## config.mk

```make
export PLATFORM = ihp-sg13g2
export DESIGN_NAME = addsub_sched_flat
export DESIGN_NICKNAME = d
export VERILOG_FILES = /design/src/rtl/addsub_sched_if.sv /design/src/rtl/addsub_sched.sv /design/src/flat_wrapper.sv
export SDC_FILE = /design/constraint.sdc
export NUM_CORES = 1
export LEC_CHECK = 0
export ABC_AREA = 1
export ABC_CLOCK_PERIOD_IN_PS = 800
export BUFFER_PORTS_ARGS = -buffer_cell sg13g2_buf_2
export CORE_AREA = 35 35 98 101
export CTS_BUF_LIST = sg13g2_buf_8
export CTS_CLUSTER_DIAMETER = 100
export DETAILED_ROUTE_END_ITERATION = 8
export DIE_AREA = 0 0 133 136
export GPL_TIMING_DRIVEN = 0
export PLACE_DENSITY = 0.68
export SYNTH_ARGS = -nofsm -noshare
export SYNTH_HDL_FRONTEND = slang
export SYNTH_SLANG_ARGS = --single-unit
```

## constraint.sdc

```tcl
create_clock -name clk -period 0.8 [get_ports clk]
set_input_delay 0.04 -clock clk [delete_from_list [all_inputs] [get_ports clk]]
set_output_delay 0.04 -clock clk [all_outputs]
set_load 0.01 [all_outputs]
```

## src/rtl/addsub_sched_if.sv

```systemverilog
// Request, response and datapath bundle for the shared adder-subtractor sequencer.
interface addsub_sched_if #(
  parameter int WIDTH = 3,
  parameter int NREQ  = 2
);
  localparam int IDW = $clog2(NREQ);

  logic [NREQ-1:0]       req_valid;
  logic [NREQ-1:0]       req_ready;
  logic [NREQ-1:0]       req_op;
  logic [NREQ*WIDTH-1:0] req_a;
  logic [NREQ*WIDTH-1:0] req_b;

  logic                  dp_o;
  logic [WIDTH-1:0]      dp_a;
  logic [WIDTH-1:0]      dp_b;
  logic [WIDTH-1:0]      dp_s;
  logic                  dp_cout;

  logic                  rsp_valid;
  logic                  rsp_ready;
  logic [IDW-1:0]        rsp_id;
  logic [WIDTH-1:0]      rsp_result;
  logic                  rsp_cout;
  logic                  rsp_ovf;
  logic                  busy;

  modport slave (
    input  req_valid, req_op, req_a, req_b, dp_s, dp_cout, rsp_ready,
    output req_ready, dp_o, dp_a, dp_b, rsp_valid, rsp_id, rsp_result,
           rsp_cout, rsp_ovf, busy
  );

  modport master (
    output req_valid, req_op, req_a, req_b, dp_s, dp_cout, rsp_ready,
    input  req_ready, dp_o, dp_a, dp_b, rsp_valid, rsp_id, rsp_result,
           rsp_cout, rsp_ovf, busy
  );
endinterface

```

## src/rtl/addsub_sched.sv

```systemverilog
// Round-robin sequencer sharing one external adder-subtractor among NREQ requesters.
module addsub_sched #(
  parameter int WIDTH = 3,
  parameter int NREQ  = 2
) (
  input logic          clk,
  input logic          rst,
  addsub_sched_if.slave bus
);
  localparam int IDW = $clog2(NREQ);

  typedef enum logic [1:0] {IDLE, EXEC, RESP} state_t;

  state_t           state_q;
  logic [IDW-1:0]   ptr_q;
  logic [IDW-1:0]   id_q;
  logic             op_q;
  logic [WIDTH-1:0] a_q;
  logic [WIDTH-1:0] b_q;
  logic [WIDTH-1:0] res_q;
  logic             cout_q;
  logic             ovf_q;

  logic             gnt_vld;
  logic [IDW-1:0]   gnt_idx;
  logic [IDW-1:0]   cand;
  logic             ovf_d;

  // Search upward from ptr+1 with wrap; first valid requester wins.
  always_comb begin
    gnt_vld = 1'b0;
    gnt_idx = '0;
    cand    = '0;
    for (int unsigned k = 1; k <= NREQ; k++) begin
      cand = IDW'((32'(ptr_q) + k) % NREQ);
      if (!gnt_vld && bus.req_valid[cand]) begin
        gnt_vld = 1'b1;
        gnt_idx = cand;
      end
    end
  end

  always_comb begin
    bus.req_ready = '0;
    if (state_q == IDLE && !rst && gnt_vld) begin
      bus.req_ready[gnt_idx] = 1'b1;
    end
  end

  // Sign agreement of the operands must match add (same) or sub (different).
  assign ovf_d = ((a_q[WIDTH-1] ^ b_q[WIDTH-1]) == op_q) &&
                 (bus.dp_s[WIDTH-1] != a_q[WIDTH-1]);

  always_ff @(posedge clk) begin
    if (rst) begin
      state_q <= IDLE;
      ptr_q   <= IDW'(NREQ - 1);
      id_q    <= '0;
      op_q    <= 1'b0;
      a_q     <= '0;
      b_q     <= '0;
      res_q   <= '0;
      cout_q  <= 1'b0;
      ovf_q   <= 1'b0;
    end else begin
      case (state_q)
        IDLE: begin
          if (gnt_vld) begin
            op_q    <= bus.req_op[gnt_idx];
            a_q     <= bus.req_a[gnt_idx*WIDTH +: WIDTH];
            b_q     <= bus.req_b[gnt_idx*WIDTH +: WIDTH];
            id_q    <= gnt_idx;
            ptr_q   <= gnt_idx;
            state_q <= EXEC;
          end
        end
        EXEC: begin
          res_q   <= bus.dp_s;
          cout_q  <= bus.dp_cout;
          ovf_q   <= ovf_d;
          state_q <= RESP;
        end
        RESP: begin
          if (bus.rsp_ready) begin
            state_q <= IDLE;
          end
        end
        default: state_q <= IDLE;
      endcase
    end
  end

  assign bus.dp_o       = op_q;
  assign bus.dp_a       = a_q;
  assign bus.dp_b       = b_q;
  assign bus.rsp_valid  = (state_q == RESP);
  assign bus.rsp_id     = id_q;
  assign bus.rsp_result = res_q;
  assign bus.rsp_cout   = cout_q;
  assign bus.rsp_ovf    = ovf_q;
  assign bus.busy       = (state_q != IDLE);
endmodule

```

## src/flat_wrapper.sv

```systemverilog
// flat-port wrapper written by rule: the top's interface ports become plain ports
module addsub_sched_flat 
#(
  parameter int WIDTH = 3,
  parameter int NREQ  = 2
)
  (clk, rst, bus_req_valid, bus_req_op, bus_req_a, bus_req_b, bus_dp_s, bus_dp_cout, bus_rsp_ready, bus_req_ready, bus_dp_o, bus_dp_a, bus_dp_b, bus_rsp_valid, bus_rsp_id, bus_rsp_result, bus_rsp_cout, bus_rsp_ovf, bus_busy);
  addsub_sched_if #(.WIDTH(WIDTH), .NREQ(NREQ)) bus_i ();
  input logic clk;
  input logic rst;
  input wire logic [$bits(bus_i.req_valid)-1:0] bus_req_valid;
  input wire logic [$bits(bus_i.req_op)-1:0] bus_req_op;
  input wire logic [$bits(bus_i.req_a)-1:0] bus_req_a;
  input wire logic [$bits(bus_i.req_b)-1:0] bus_req_b;
  input wire logic [$bits(bus_i.dp_s)-1:0] bus_dp_s;
  input wire logic [$bits(bus_i.dp_cout)-1:0] bus_dp_cout;
  input wire logic [$bits(bus_i.rsp_ready)-1:0] bus_rsp_ready;
  output wire logic [$bits(bus_i.req_ready)-1:0] bus_req_ready;
  output wire logic [$bits(bus_i.dp_o)-1:0] bus_dp_o;
  output wire logic [$bits(bus_i.dp_a)-1:0] bus_dp_a;
  output wire logic [$bits(bus_i.dp_b)-1:0] bus_dp_b;
  output wire logic [$bits(bus_i.rsp_valid)-1:0] bus_rsp_valid;
  output wire logic [$bits(bus_i.rsp_id)-1:0] bus_rsp_id;
  output wire logic [$bits(bus_i.rsp_result)-1:0] bus_rsp_result;
  output wire logic [$bits(bus_i.rsp_cout)-1:0] bus_rsp_cout;
  output wire logic [$bits(bus_i.rsp_ovf)-1:0] bus_rsp_ovf;
  output wire logic [$bits(bus_i.busy)-1:0] bus_busy;
  assign bus_i.req_valid = bus_req_valid;
  assign bus_i.req_op = bus_req_op;
  assign bus_i.req_a = bus_req_a;
  assign bus_i.req_b = bus_req_b;
  assign bus_i.dp_s = bus_dp_s;
  assign bus_i.dp_cout = bus_dp_cout;
  assign bus_i.rsp_ready = bus_rsp_ready;
  assign bus_req_ready = bus_i.req_ready;
  assign bus_dp_o = bus_i.dp_o;
  assign bus_dp_a = bus_i.dp_a;
  assign bus_dp_b = bus_i.dp_b;
  assign bus_rsp_valid = bus_i.rsp_valid;
  assign bus_rsp_id = bus_i.rsp_id;
  assign bus_rsp_result = bus_i.rsp_result;
  assign bus_rsp_cout = bus_i.rsp_cout;
  assign bus_rsp_ovf = bus_i.rsp_ovf;
  assign bus_busy = bus_i.busy;
  addsub_sched #(.WIDTH(WIDTH), .NREQ(NREQ)) u_core (.clk(clk), .rst(rst), .bus(bus_i));
endmodule
```

==> impl_metrics.env, run 1 <==
export IMPL_status="finished with violations"
export IMPL_violations="setup timing"
export IMPL_peakVddDrop_uv=14000
export IMPL_cp_slowest_cell="dfrbpq_2"
export IMPL_clk_latency_ns=0.14
export IMPL_fin_ws_ns=-0.0424
export IMPL_die_y_um=136
export IMPL_grt_max_degree=9
export IMPL_htreeDepth=2
export IMPL_rows=16
export IMPL_cts_tree="done"
export IMPL_setup_viol=9
export IMPL_synthXorXnorAreaFrac_pct=1.84
export IMPL_cp_endpoint="bus_req_ready[0]"
export IMPL_critPathLaunchType="register"
export IMPL_ant_nets=0
export IMPL_design_power_total_mw=2.35
export IMPL_clock_skew_ns=0.00189
export IMPL_fmax_mhz=1190
export IMPL_cp_startpoint="u_core.state_q[1]$_SDFFE_PP0P_"
export IMPL_rrSetupSlack_ns=-0.04
export IMPL_route_vias_total=824
export IMPL_grt_pass1_vias=873
export IMPL_coreArea_um2=3800
export IMPL_gr_max_usage_layer="Metal2"
export IMPL_synth_simple_area_share_pct=28.9
export IMPL_port_buffer_count=39
export IMPL_synth_compound_area_share_pct=11.3
export IMPL_maxCapViolations=0
export IMPL_seq_area_frac_synth_pct=49.7
export IMPL_worst_r2r_path_depth=7
export IMPL_cts_root_buf="buf_8"
export IMPL_final_max_slew_viol_count=0
export IMPL_taps=0
export IMPL_p_leak_nw=105
export IMPL_cpLargestDelayFamily="simple AND/OR/NAND/NOR gates"
export IMPL_wl_metal2_um=2260
export IMPL_clkTransAtPathRegs_ns=0.02
export IMPL_synth_cells=107
export IMPL_synth_mux_area_share_pct=0
export IMPL_crit_cells=6
export IMPL_cts_inserted_buffers=5
export IMPL_required_ns=0.76
export IMPL_syn_area_per_cell_um2=14.7
export IMPL_clockBufferDepth=2
export IMPL_grt_first_pass_wirelength_um=6110
export IMPL_wl_per_cell_um=23.2
export IMPL_synth_cell_types=19
export IMPL_critPathKind="register to output port"
export IMPL_whs_ns=0.0841
export IMPL_track_usage_pct=3.24
export IMPL_gr_usage_metal2_pct=7.86
export IMPL_holdBufCountCts=0
export IMPL_hold_violations=0
export IMPL_antenna_found_initial=0
export IMPL_postRouteWirelength_um=4170
export IMPL_viasPerCell=4.58
export IMPL_gr_usage_metal4_pct=0
export IMPL_area_growth_syn_to_layout_pct=52.0
export IMPL_worst_ep_arrival_time_ns=0.80
export IMPL_dpl_hpwl_um=3490
export IMPL_die_x_um=133
export IMPL_dieArea_um2=18100
export IMPL_wl_metal4_um=28
export IMPL_layout_drive_gt1_share_pct=41.1
export IMPL_fin_crit_sh_pct=105
export IMPL_nets=205
export IMPL_synth_comb_area_leader="simple AND/OR/NAND/NOR gates"
export IMPL_critPathMaxStageDelay_ns=0.18
export IMPL_start_util_pct=41.5
export IMPL_tightestPinTransition_ns=0.195
export IMPL_drtPass1Iterations=4
export IMPL_slew_headroom_pct=92.2
export IMPL_netlist_area_um2=1580
export IMPL_place_gp_congestion=0.504
export IMPL_drc=0
export IMPL_route_metal3_wl_um=1880
export IMPL_p_per_area_nw_per_um2=980
export IMPL_diodes=0
export IMPL_drv_fanout=0
export IMPL_hold_path_class="input pin to register"
export IMPL_ys_ff_latch=16
export IMPL_crit_path_end_kind="output port"
export IMPL_cp_max_fo=4
export IMPL_use_metal3_pct=5.37
export IMPL_yosysWarnings=1
export IMPL_drtIter0Drc=32
export IMPL_r2r_end="u_core.bus.dp_b[1]$_SDFFE_PP0P_"
export IMPL_cts_sinks=16
export IMPL_rsz0062_at_grt="yes"
export IMPL_io_pins=40
export IMPL_period_minus_slack_ns=0.842
export IMPL_overflow=0
export IMPL_worstPathCellList="nor2_2 -> inv_2 -> nor2_2 -> inv_2 -> nor3_2 -> buf_2"
export IMPL_r2r_start="u_core.state_q[1]$_SDFFE_PP0P_"
export IMPL_cp_num_buf_inv=3
per-stage QoR:
| step | util [%] | cell area, µm² | setup TNS [ns] | cells | worst slack [ns] |
|---|---|---|---|---|---|
| after floorplan | - | 1690 | 0 | 122 | 0.0453 |
| after global placement | 53.6 | 2040 | -0.176 | 161 | -0.0313 |
| after detailed placement | 54.4 | 2070 | -2.02 | 165 | -0.266 |
| after CTS | 62.2 | 2360 | -0.274 | 181 | -0.0450 |
| after global routing | 63.0 | 2400 | -0.802 | 180 | -0.124 |
| final | 63.0 | 2400 | -0.241 | 180 | -0.0424 |
power by group:
group          internal, mW  switching [mW]
registers              1.19          0.0346
clock network         0.458           0.209
logic                 0.241           0.216
Yosys cell counts:
master / instances / share of area [%]
nand3_1: 1 / 0.58
xor2_1: 1 / 0.92
nand2_1: 17 / 7.8
a21oi_1: 7 / 4.0
buf_4: 1 / 0.92
o21ai_1: 11 / 6.3
nor2_2: 5 / 3.5
tiehi: 1 / 0.46
buf_8: 2 / 3.0
xnor2_1: 1 / 0.92
nor2b_1: 10 / 5.8
nor3_1: 1 / 0.58
nand2b_1: 1 / 0.58
inv_2: 1 / 0.46
inv_1: 10 / 3.5
nor2_1: 16 / 7.4
nand2_2: 4 / 2.8
dfrbpq_1: 16 / 50
a21oi_2: 1 / 0.92
cell families after synthesis:
| family | after synthesis |
|---|---|
| AO/OA/AOI/OAI | 19 |
| XOR/XNOR | 2 |
| other | 1 |
| AND/OR/NAND/NOR | 55 |
| flip-flops | 16 |
| buffers and inverters | 14 |
final cells by class:
cell class              count  area (µm²)
flip-flops and latches     16         789
multi-input cells          76         689
plain buffers               3        61.7
repair buffers             53         557
inverters                  11        65.3
clock buffers               5         118
fillers                   205        1410
tie cells                  16         116
worst reg2reg max path, stage delays in order, from the launching register on:
cell	delay, ns
dfrbpq_2	0.18
nor2_2	0.08
inv_2	0.04
nor2_2	0.11
buf_8	0.11
buf_16	0.07
o21ai_1	0.06
nor2_1	0.07
metal layers:
metal,share of wire [%],vias up
Metal3,45,8
Metal5,0,-
Metal4,0.67,0
Metal1,-,476
Metal2,54,340
how the worst min path moves through the flow:
stage | startpoint | end | slack, ns | cells after the start
6_report | rst | u_core.bus.rsp_id$_SDFFE_PP0P_ | 0.08 | 2
5_1_grt | rst | u_core.bus.rsp_id$_SDFFE_PP0P_ | 0.09 | 2
4_1_cts | rst | u_core.state_q[0]$_SDFFE_PP0P_ | 0.08 | 2
3_5_place_dp | rst | u_core.state_q[1]$_SDFFE_PP0P_ | 0.22 | 2
3_3_place_gp | rst | u_core.state_q[1]$_SDFFE_PP0P_ | 0.21 | 2
2_1_floorplan | rst | u_core.bus.rsp_id$_SDFFE_PP0P_ | 0.09 | 1
registers in the layout (all words and copies together) (netlist names):
signal,count
u_core.bus.dp_b,3
u_core.bus.rsp_result,3
u_core.bus.rsp_cout,1
u_core.bus.dp_a,3
u_core.bus.rsp_ovf,1
u_core.ptr_q,1
u_core.state_q,2
u_core.bus.dp_o,1
u_core.bus.rsp_id,1
what timing repair did:
action,4_1_cts,5_1_grt
gates resized for setup,15,9
endpoints found under the setup margin,11,14
setup buffers,12,1
pin swaps,12,9
cell usage in the layout (no fill, tap or decap):
cell type / synthesis / final
nand2_1: 17 / 14
dfrbpq_2: 0 / 3
buf_1: 0 / 9
dfrbpq_1: 16 / 13
buf_2: 0 / 40
xor2_1: 1 / 1
buf_16: 0 / 2
nand2_2: 4 / 7
inv_1: 10 / 8
xnor2_1: 1 / 1
a21oi_1: 7 / 6
nand2b_1: 1 / 1
nor2_1: 16 / 15
a21oi_2: 1 / 2
nor3_2: 0 / 1
nor2b_1: 10 / 10
o21ai_1: 11 / 11
buf_8: 2 / 8
nand3_1: 1 / 1
inv_2: 1 / 3
nor2_2: 5 / 6
buf_4: 1 / 2
tiehi: 1 / 16
(Power assumes the default switching activity.)
==> run 2: changes to the inputs <==
--- a/config.mk
+++ b/config.mk
@@ -6,7 +6,7 @@
 export NUM_CORES = 1
 export LEC_CHECK = 0
 export ABC_AREA = 1
-export ABC_CLOCK_PERIOD_IN_PS = 800
+export ABC_CLOCK_PERIOD_IN_PS = 850
 export BUFFER_PORTS_ARGS = -buffer_cell sg13g2_buf_2
 export CORE_AREA = 35 35 98 101
 export CTS_BUF_LIST = sg13g2_buf_8
@@ -15,6 +15,7 @@
 export DIE_AREA = 0 0 133 136
 export GPL_TIMING_DRIVEN = 0
 export PLACE_DENSITY = 0.68
+export SLEW_MARGIN = 20
 export SYNTH_ARGS = -nofsm -noshare
 export SYNTH_HDL_FRONTEND = slang
 export SYNTH_SLANG_ARGS = --single-unit
==> constraint.sdc (replaced) <==
create_clock -name clk -period 0.85 [get_ports clk]
set_input_delay 0.0425 -clock clk [delete_from_list [all_inputs] [get_ports clk]]
set_output_delay 0.0425 -clock clk [all_outputs]
set_load 0.01 [all_outputs]
==> impl_metrics.env, run 2 (synthesis results as in run 1) <==
export IMPL_fmax_mhz=1170
export IMPL_hold_violations=0
export IMPL_postRouteWirelength_um=4220
export IMPL_hold_depth=2
export IMPL_critPathKind="register to register"
export IMPL_p_leak_nw=104
export IMPL_clkTransAtPathRegs_ns=0.02
export IMPL_required_ns=0.86
export IMPL_period_minus_slack_ns=0.853
export IMPL_pwr_share_clk_pct=28.5
export IMPL_tightestPinTransition_ns=0.202
export IMPL_crit_path_end_kind="register"
export IMPL_seqPwrFrac_pct=52.3
export IMPL_fin_crit_sh_pct=100
export IMPL_final_max_slew_viol_count=0
export IMPL_dieArea_um2=18100
export IMPL_place_gp_congestion=0.504
export IMPL_cts_tree="done"
export IMPL_cts_inserted_buffers=5
export IMPL_antenna_found_initial=0
export IMPL_p_per_area_nw_per_um2=922
export IMPL_multiInputGateArea_um2=677
export IMPL_maxCapViolations=0
export IMPL_rsz0062_at_grt="yes"
export IMPL_cts_sinks=16
export IMPL_viasPerCell=4.55
export IMPL_clock_skew_ns=0.00187
export IMPL_design_power_total_mw=2.20
export IMPL_slew_headroom_pct=91.9
export IMPL_wl_per_cell_um=22.9
export IMPL_final_common_cell="buf_2"
export IMPL_worst_ep_arrival_time_ns=0.87
export IMPL_port_buffer_count=39
export IMPL_post_route_util_pct=62.9
export IMPL_drtIter0Drc=36
export IMPL_dpl_hpwl_um=3490
export IMPL_drtPass1Iterations=4
export IMPL_start_util_pct=41.5
export IMPL_fin_ws_ns=-0.00311
export IMPL_nFillCells=211
export IMPL_clockBufferDepth=2
export IMPL_route_metal3_wl_um=1850
export IMPL_overflow=0
export IMPL_drc=0
export IMPL_p_int_mw=1.77
export IMPL_htreeDepth=2
export IMPL_route_vias_total=837
export IMPL_finalInstanceArea_um2=2390
export IMPL_pre_cts_slack_ns=-0.216
export IMPL_rows=16
export IMPL_track_usage_pct=3.23
export IMPL_hold_path_class="input pin to register"
export IMPL_cts_root_buf="buf_8"
export IMPL_critPathLaunchType="register"
export IMPL_grt_pass1_vias=868
export IMPL_cp_max_fo=4
export IMPL_area_growth_syn_to_layout_pct=51.7
export IMPL_setup_viol=1
export IMPL_grt_first_pass_wirelength_um=6070
export IMPL_coreArea_um2=3800
export IMPL_place_area_um2=2070
export IMPL_p_switching_mw=0.431
export IMPL_routed_top_layer="Metal4"
export IMPL_violations="setup timing"
export IMPL_holdBufCountCts=0
export IMPL_status="finished with violations"
export IMPL_ant_nets=0
export IMPL_die_x_um=133
export IMPL_switching_share_pct=19.5
export IMPL_clk_latency_ns=0.14
export IMPL_layout_drive_gt1_share_pct=38.0
export IMPL_placed_cells=165
export IMPL_grt_max_degree=9
export IMPL_worst_r2r_path_depth=7
export IMPL_peakVddDrop_uv=13200
export IMPL_comb_power_share_pct=19.2
export IMPL_drv_fanout=0
export IMPL_wl_metal2_um=2330
export IMPL_wl_metal4_um=38
export IMPL_nets=209
export IMPL_taps=0
export IMPL_finalNonFillerCells=184
export IMPL_mostFrequentLayoutCells="buf_2, nand2_1, tiehi, nor2_1"
export IMPL_diodes=0
export IMPL_io_pins=40
export IMPL_die_y_um=136
export IMPL_register_area_um2=789
[run 2: cell count changes in the layout (fill, tap and decap cells not counted)]
cell     previous run  this run
buf_1               9        13
nand2_2             7         5
a21oi_1             6         7
buf_4               2         1
nand2_1            14        16
buf_8               8         7
buf_2              40        42
inv_1               8         9
inv_2               3         2
a21oi_2             2         1
[run 2: layer usage]
layer / GRT usage, % / vias to the layer above
Metal1: - / 484
Metal2: 7.91 / 342
Metal3: 5.30 / 11
Metal4: 0 / 0
Metal5: 0 / -
[run 2: worst max-delay path: stages (launching register included)]
cell and delay [ns]:
dfrbpq_2 0.18, nor2_2 0.07, inv_2 0.04, nor2_2 0.11, buf_8 0.11, buf_1 0.08, o21ai_1 0.07, nor2_1 0.07
[run 2: power by group through the flow]
stage	logic [mW]	clock network, mW	registers (mW)
floorplan	0.184	0	1.17
global placement	0.331	0	1.16
detailed placement	0.347	0	1.16
CTS	0.411	0.642	1.15
global route	0.465	0.669	1.16
finish	0.423	0.628	1.15
[run 2: what timing repair did]
item,4_1_cts,5_1_grt
setup buffers,11,3
gates resized for setup,12,5
pin swaps,5,9
setup endpoints to repair,9,12
[run 2: final timing paths]
| path | start | end | slack (ns) |
|---|---|---|---|
| worst max-delay path | u_core.state_q[1]$_SDFFE_PP0P_ | u_core.bus.dp_a[2]$_SDFFE_PP0P_ | -0.003 |
| worst min-delay path | rst | u_core.bus.rsp_id$_SDFFE_PP0P_ | 0.09 |
| worst max register to register | u_core.state_q[1]$_SDFFE_PP0P_ | u_core.bus.dp_a[2]$_SDFFE_PP0P_ | -0.003 |
| worst min register to register | u_core.bus.rsp_result[0]$_SDFFE_PP0P_ | u_core.bus.rsp_result[0]$_SDFFE_PP0P_ | 0.28 |
[run 2: cell type report]
type / instances / share of cell area (%)
plain buffers: 3 / 2.58
flip-flops and latches: 16 / 33.0
clock buffers: 5 / 4.93
inverters: 11 / 2.66
repair buffers: 57 / 23.7
multi-input cells: 76 / 28.3
tie cells: 16 / 4.86
[run 2: stage by stage]
step / hold WS [ns] / TNS, ns
after CTS: 0.0824 / -0.00416
final: 0.0914 / -0.00311
after global routing: 0.0960 / -0.393
after detailed placement: 0.218 / -1.54
after global placement: 0.211 / 0
after floorplan: 0.0952 / 0
==> run 3: changes to the inputs <==
--- a/config.mk
+++ b/config.mk
@@ -8,13 +8,16 @@
 export ABC_AREA = 1
 export ABC_CLOCK_PERIOD_IN_PS = 850
 export BUFFER_PORTS_ARGS = -buffer_cell sg13g2_buf_2
-export CORE_AREA = 35 35 98 101
+export CELL_PAD_IN_SITES_DETAIL_PLACEMENT = 1
+export CELL_PAD_IN_SITES_GLOBAL_PLACEMENT = 2
+export CORE_ASPECT_RATIO = 0.8
+export CORE_MARGIN = 35
+export CORE_UTILIZATION = 30
 export CTS_BUF_LIST = sg13g2_buf_8
 export CTS_CLUSTER_DIAMETER = 100
 export DETAILED_ROUTE_END_ITERATION = 8
-export DIE_AREA = 0 0 133 136
 export GPL_TIMING_DRIVEN = 0
-export PLACE_DENSITY = 0.68
+export PLACE_DENSITY_LB_ADDON = 0.1
 export SLEW_MARGIN = 20
 export SYNTH_ARGS = -nofsm -noshare
 export SYNTH_HDL_FRONTEND = slang
==> impl_metrics.env, run 3 (synthesis results as in run 1) <==
export IMPL_tightestPinTransition_ns=0.186
export IMPL_path_common_cell="nor2_2"
export IMPL_dieArea_um2=20400
export IMPL_place_gp_congestion=0.492
export IMPL_io_pins=40
export IMPL_cp_num_buf_inv=3
export IMPL_coreArea_um2=4880
export IMPL_area_growth_syn_to_layout_pct=50.7
export IMPL_p_per_area_nw_per_um2=933
export IMPL_cts_inserted_buffers=5
export IMPL_htreeDepth=2
export IMPL_finalInstanceArea_um2=2380
export IMPL_peakVddDrop_uv=8930
export IMPL_drtIter0Drc=21
export IMPL_violations="setup timing"
export IMPL_status="finished with violations"
export IMPL_antenna_found_initial=0
export IMPL_cp_slowest_cell="dfrbpq_2"
export IMPL_hold_violations=0
export IMPL_dpl_hpwl_um=3650
export IMPL_viasPerCell=4.57
export IMPL_gr_max_usage_layer="Metal2"
export IMPL_clock_skew_ns=0.00204
export IMPL_drv_fanout=0
export IMPL_hold_path_class="input pin to register"
export IMPL_use_metal3_pct=4.90
export IMPL_critPathMaxStageDelay_ns=0.18
export IMPL_design_power_total_mw=2.22
export IMPL_crit_path_end_kind="register"
export IMPL_clk_latency_ns=0.14
export IMPL_track_usage_pct=3.03
export IMPL_start_util_pct=32.3
export IMPL_maxCapViolations=0
export IMPL_grt_max_degree=9
export IMPL_fmax_mhz=1180
export IMPL_port_buffer_count=39
export IMPL_place_area_um2=2070
export IMPL_overflow=0
export IMPL_setup_tns_ns=-0.000728
export IMPL_wl_per_cell_um=24.6
export IMPL_clkTransAtPathRegs_ns=0.02
export IMPL_postRouteWirelength_um=4430
export IMPL_period_minus_slack_ns=0.851
export IMPL_critPathLaunchType="register"
export IMPL_ant_nets=0
export IMPL_layout_drive_gt1_share_pct=40.6
export IMPL_rsz0062_at_grt="yes"
export IMPL_post_route_util_pct=48.7
export IMPL_grt_first_pass_wirelength_um=6390
export IMPL_rrSetupSlack_ns=-0.0007
export IMPL_grt_pass1_vias=958
export IMPL_drc=0
export IMPL_worstPathCellList="nor2_2 -> inv_2 -> nor2_2 -> buf_8 -> buf_2 -> o21ai_1 -> nor2_1"
export IMPL_nets=205
export IMPL_required_ns=0.87
export IMPL_p_leak_nw=153
export IMPL_whs_ns=0.0920
export IMPL_route_vias_total=823
export IMPL_final_common_cell="buf_2"
export IMPL_critPathKind="register to register"
export IMPL_gr_usage_metal2_pct=7.47
export IMPL_slew_headroom_pct=92.6
export IMPL_cts_tree="done"
export IMPL_final_max_slew_viol_count=0
export IMPL_fin_ws_ns=-0.000728
export IMPL_cp_max_fo=4
export IMPL_cts_root_buf="buf_8"
export IMPL_die_y_um=135
export IMPL_drtPass1Iterations=4
export IMPL_mostFrequentLayoutCells="buf_2, tiehi, nand2_1, nor2_1, dfrbpq_1"
export IMPL_gr_usage_metal4_pct=0
export IMPL_diodes=0
export IMPL_taps=0
export IMPL_setup_viol=1
export IMPL_clockBufferDepth=2
export IMPL_die_x_um=151
export IMPL_cts_sinks=16
export IMPL_cpLargestDelayFamily="simple AND/OR/NAND/NOR gates"
export IMPL_fin_crit_sh_pct=100
export IMPL_rows=16
export IMPL_worst_ep_arrival_time_ns=0.87
-- run 3: changes by cell type in the layout (fill, tap and decap cells not counted), sizes merged --
| cell | previous run | this run |
|---|---|---|
| buf | 65 | 61 |
-- run 3: what timing repair did --
action | 4_1_cts | 5_1_grt
hold buffers | 0 | 0
endpoints found under the setup margin | 9 | 11
resized for setup | 13 | 9
cloned | 0 | 0
pin swaps | 5 | 8
setup buffers | 9 | 2
-- run 3: per-layer routing --
layer / part of all wire [%] / wire length, µm
Metal5: 0 / 0
Metal4: 0 / 0
Metal3: 45 / 1990
Metal2: 55 / 2440
-- run 3: power by group --
group          switching, mW  total [mW]  internal (mW)
Combinational          0.200       0.418          0.218
Clock                  0.216       0.648          0.432
Sequential            0.0317        1.15           1.12
-- run 3: path summary, 6_finish.rpt --
check / depth (start not counted) / to / startpoint
max reg2reg: 7 / u_core.bus.dp_a[1]$_SDFFE_PP0P_ / u_core.state_q[1]$_SDFFE_PP0P_
min: 2 / u_core.state_q[1]$_SDFFE_PP0P_ / rst
max: 7 / u_core.bus.dp_a[1]$_SDFFE_PP0P_ / u_core.state_q[1]$_SDFFE_PP0P_
min reg2reg: 2 / u_core.bus.rsp_result[1]$_SDFFE_PP0P_ / u_core.bus.rsp_result[1]$_SDFFE_PP0P_
-- run 3: final cells by class --
cell class / instances / area [µm²]
tie: 16 / 116
clock buffer: 5 / 118
fill: 366 / 2500
timing repair buffer: 53 / 544
inverter: 11 / 63.5
buffer: 3 / 61.7
sequential: 16 / 789
multi-input combinational: 76 / 684
-- run 3: through the flow --
step / setup slack, ns / instances
floorplan: 0.0953 / 122
global placement: 0.0219 / 161
detailed placement: -0.208 / 165
CTS: 0.000953 / 178
global route: -0.0511 / 180
finish: -0.000728 / 180
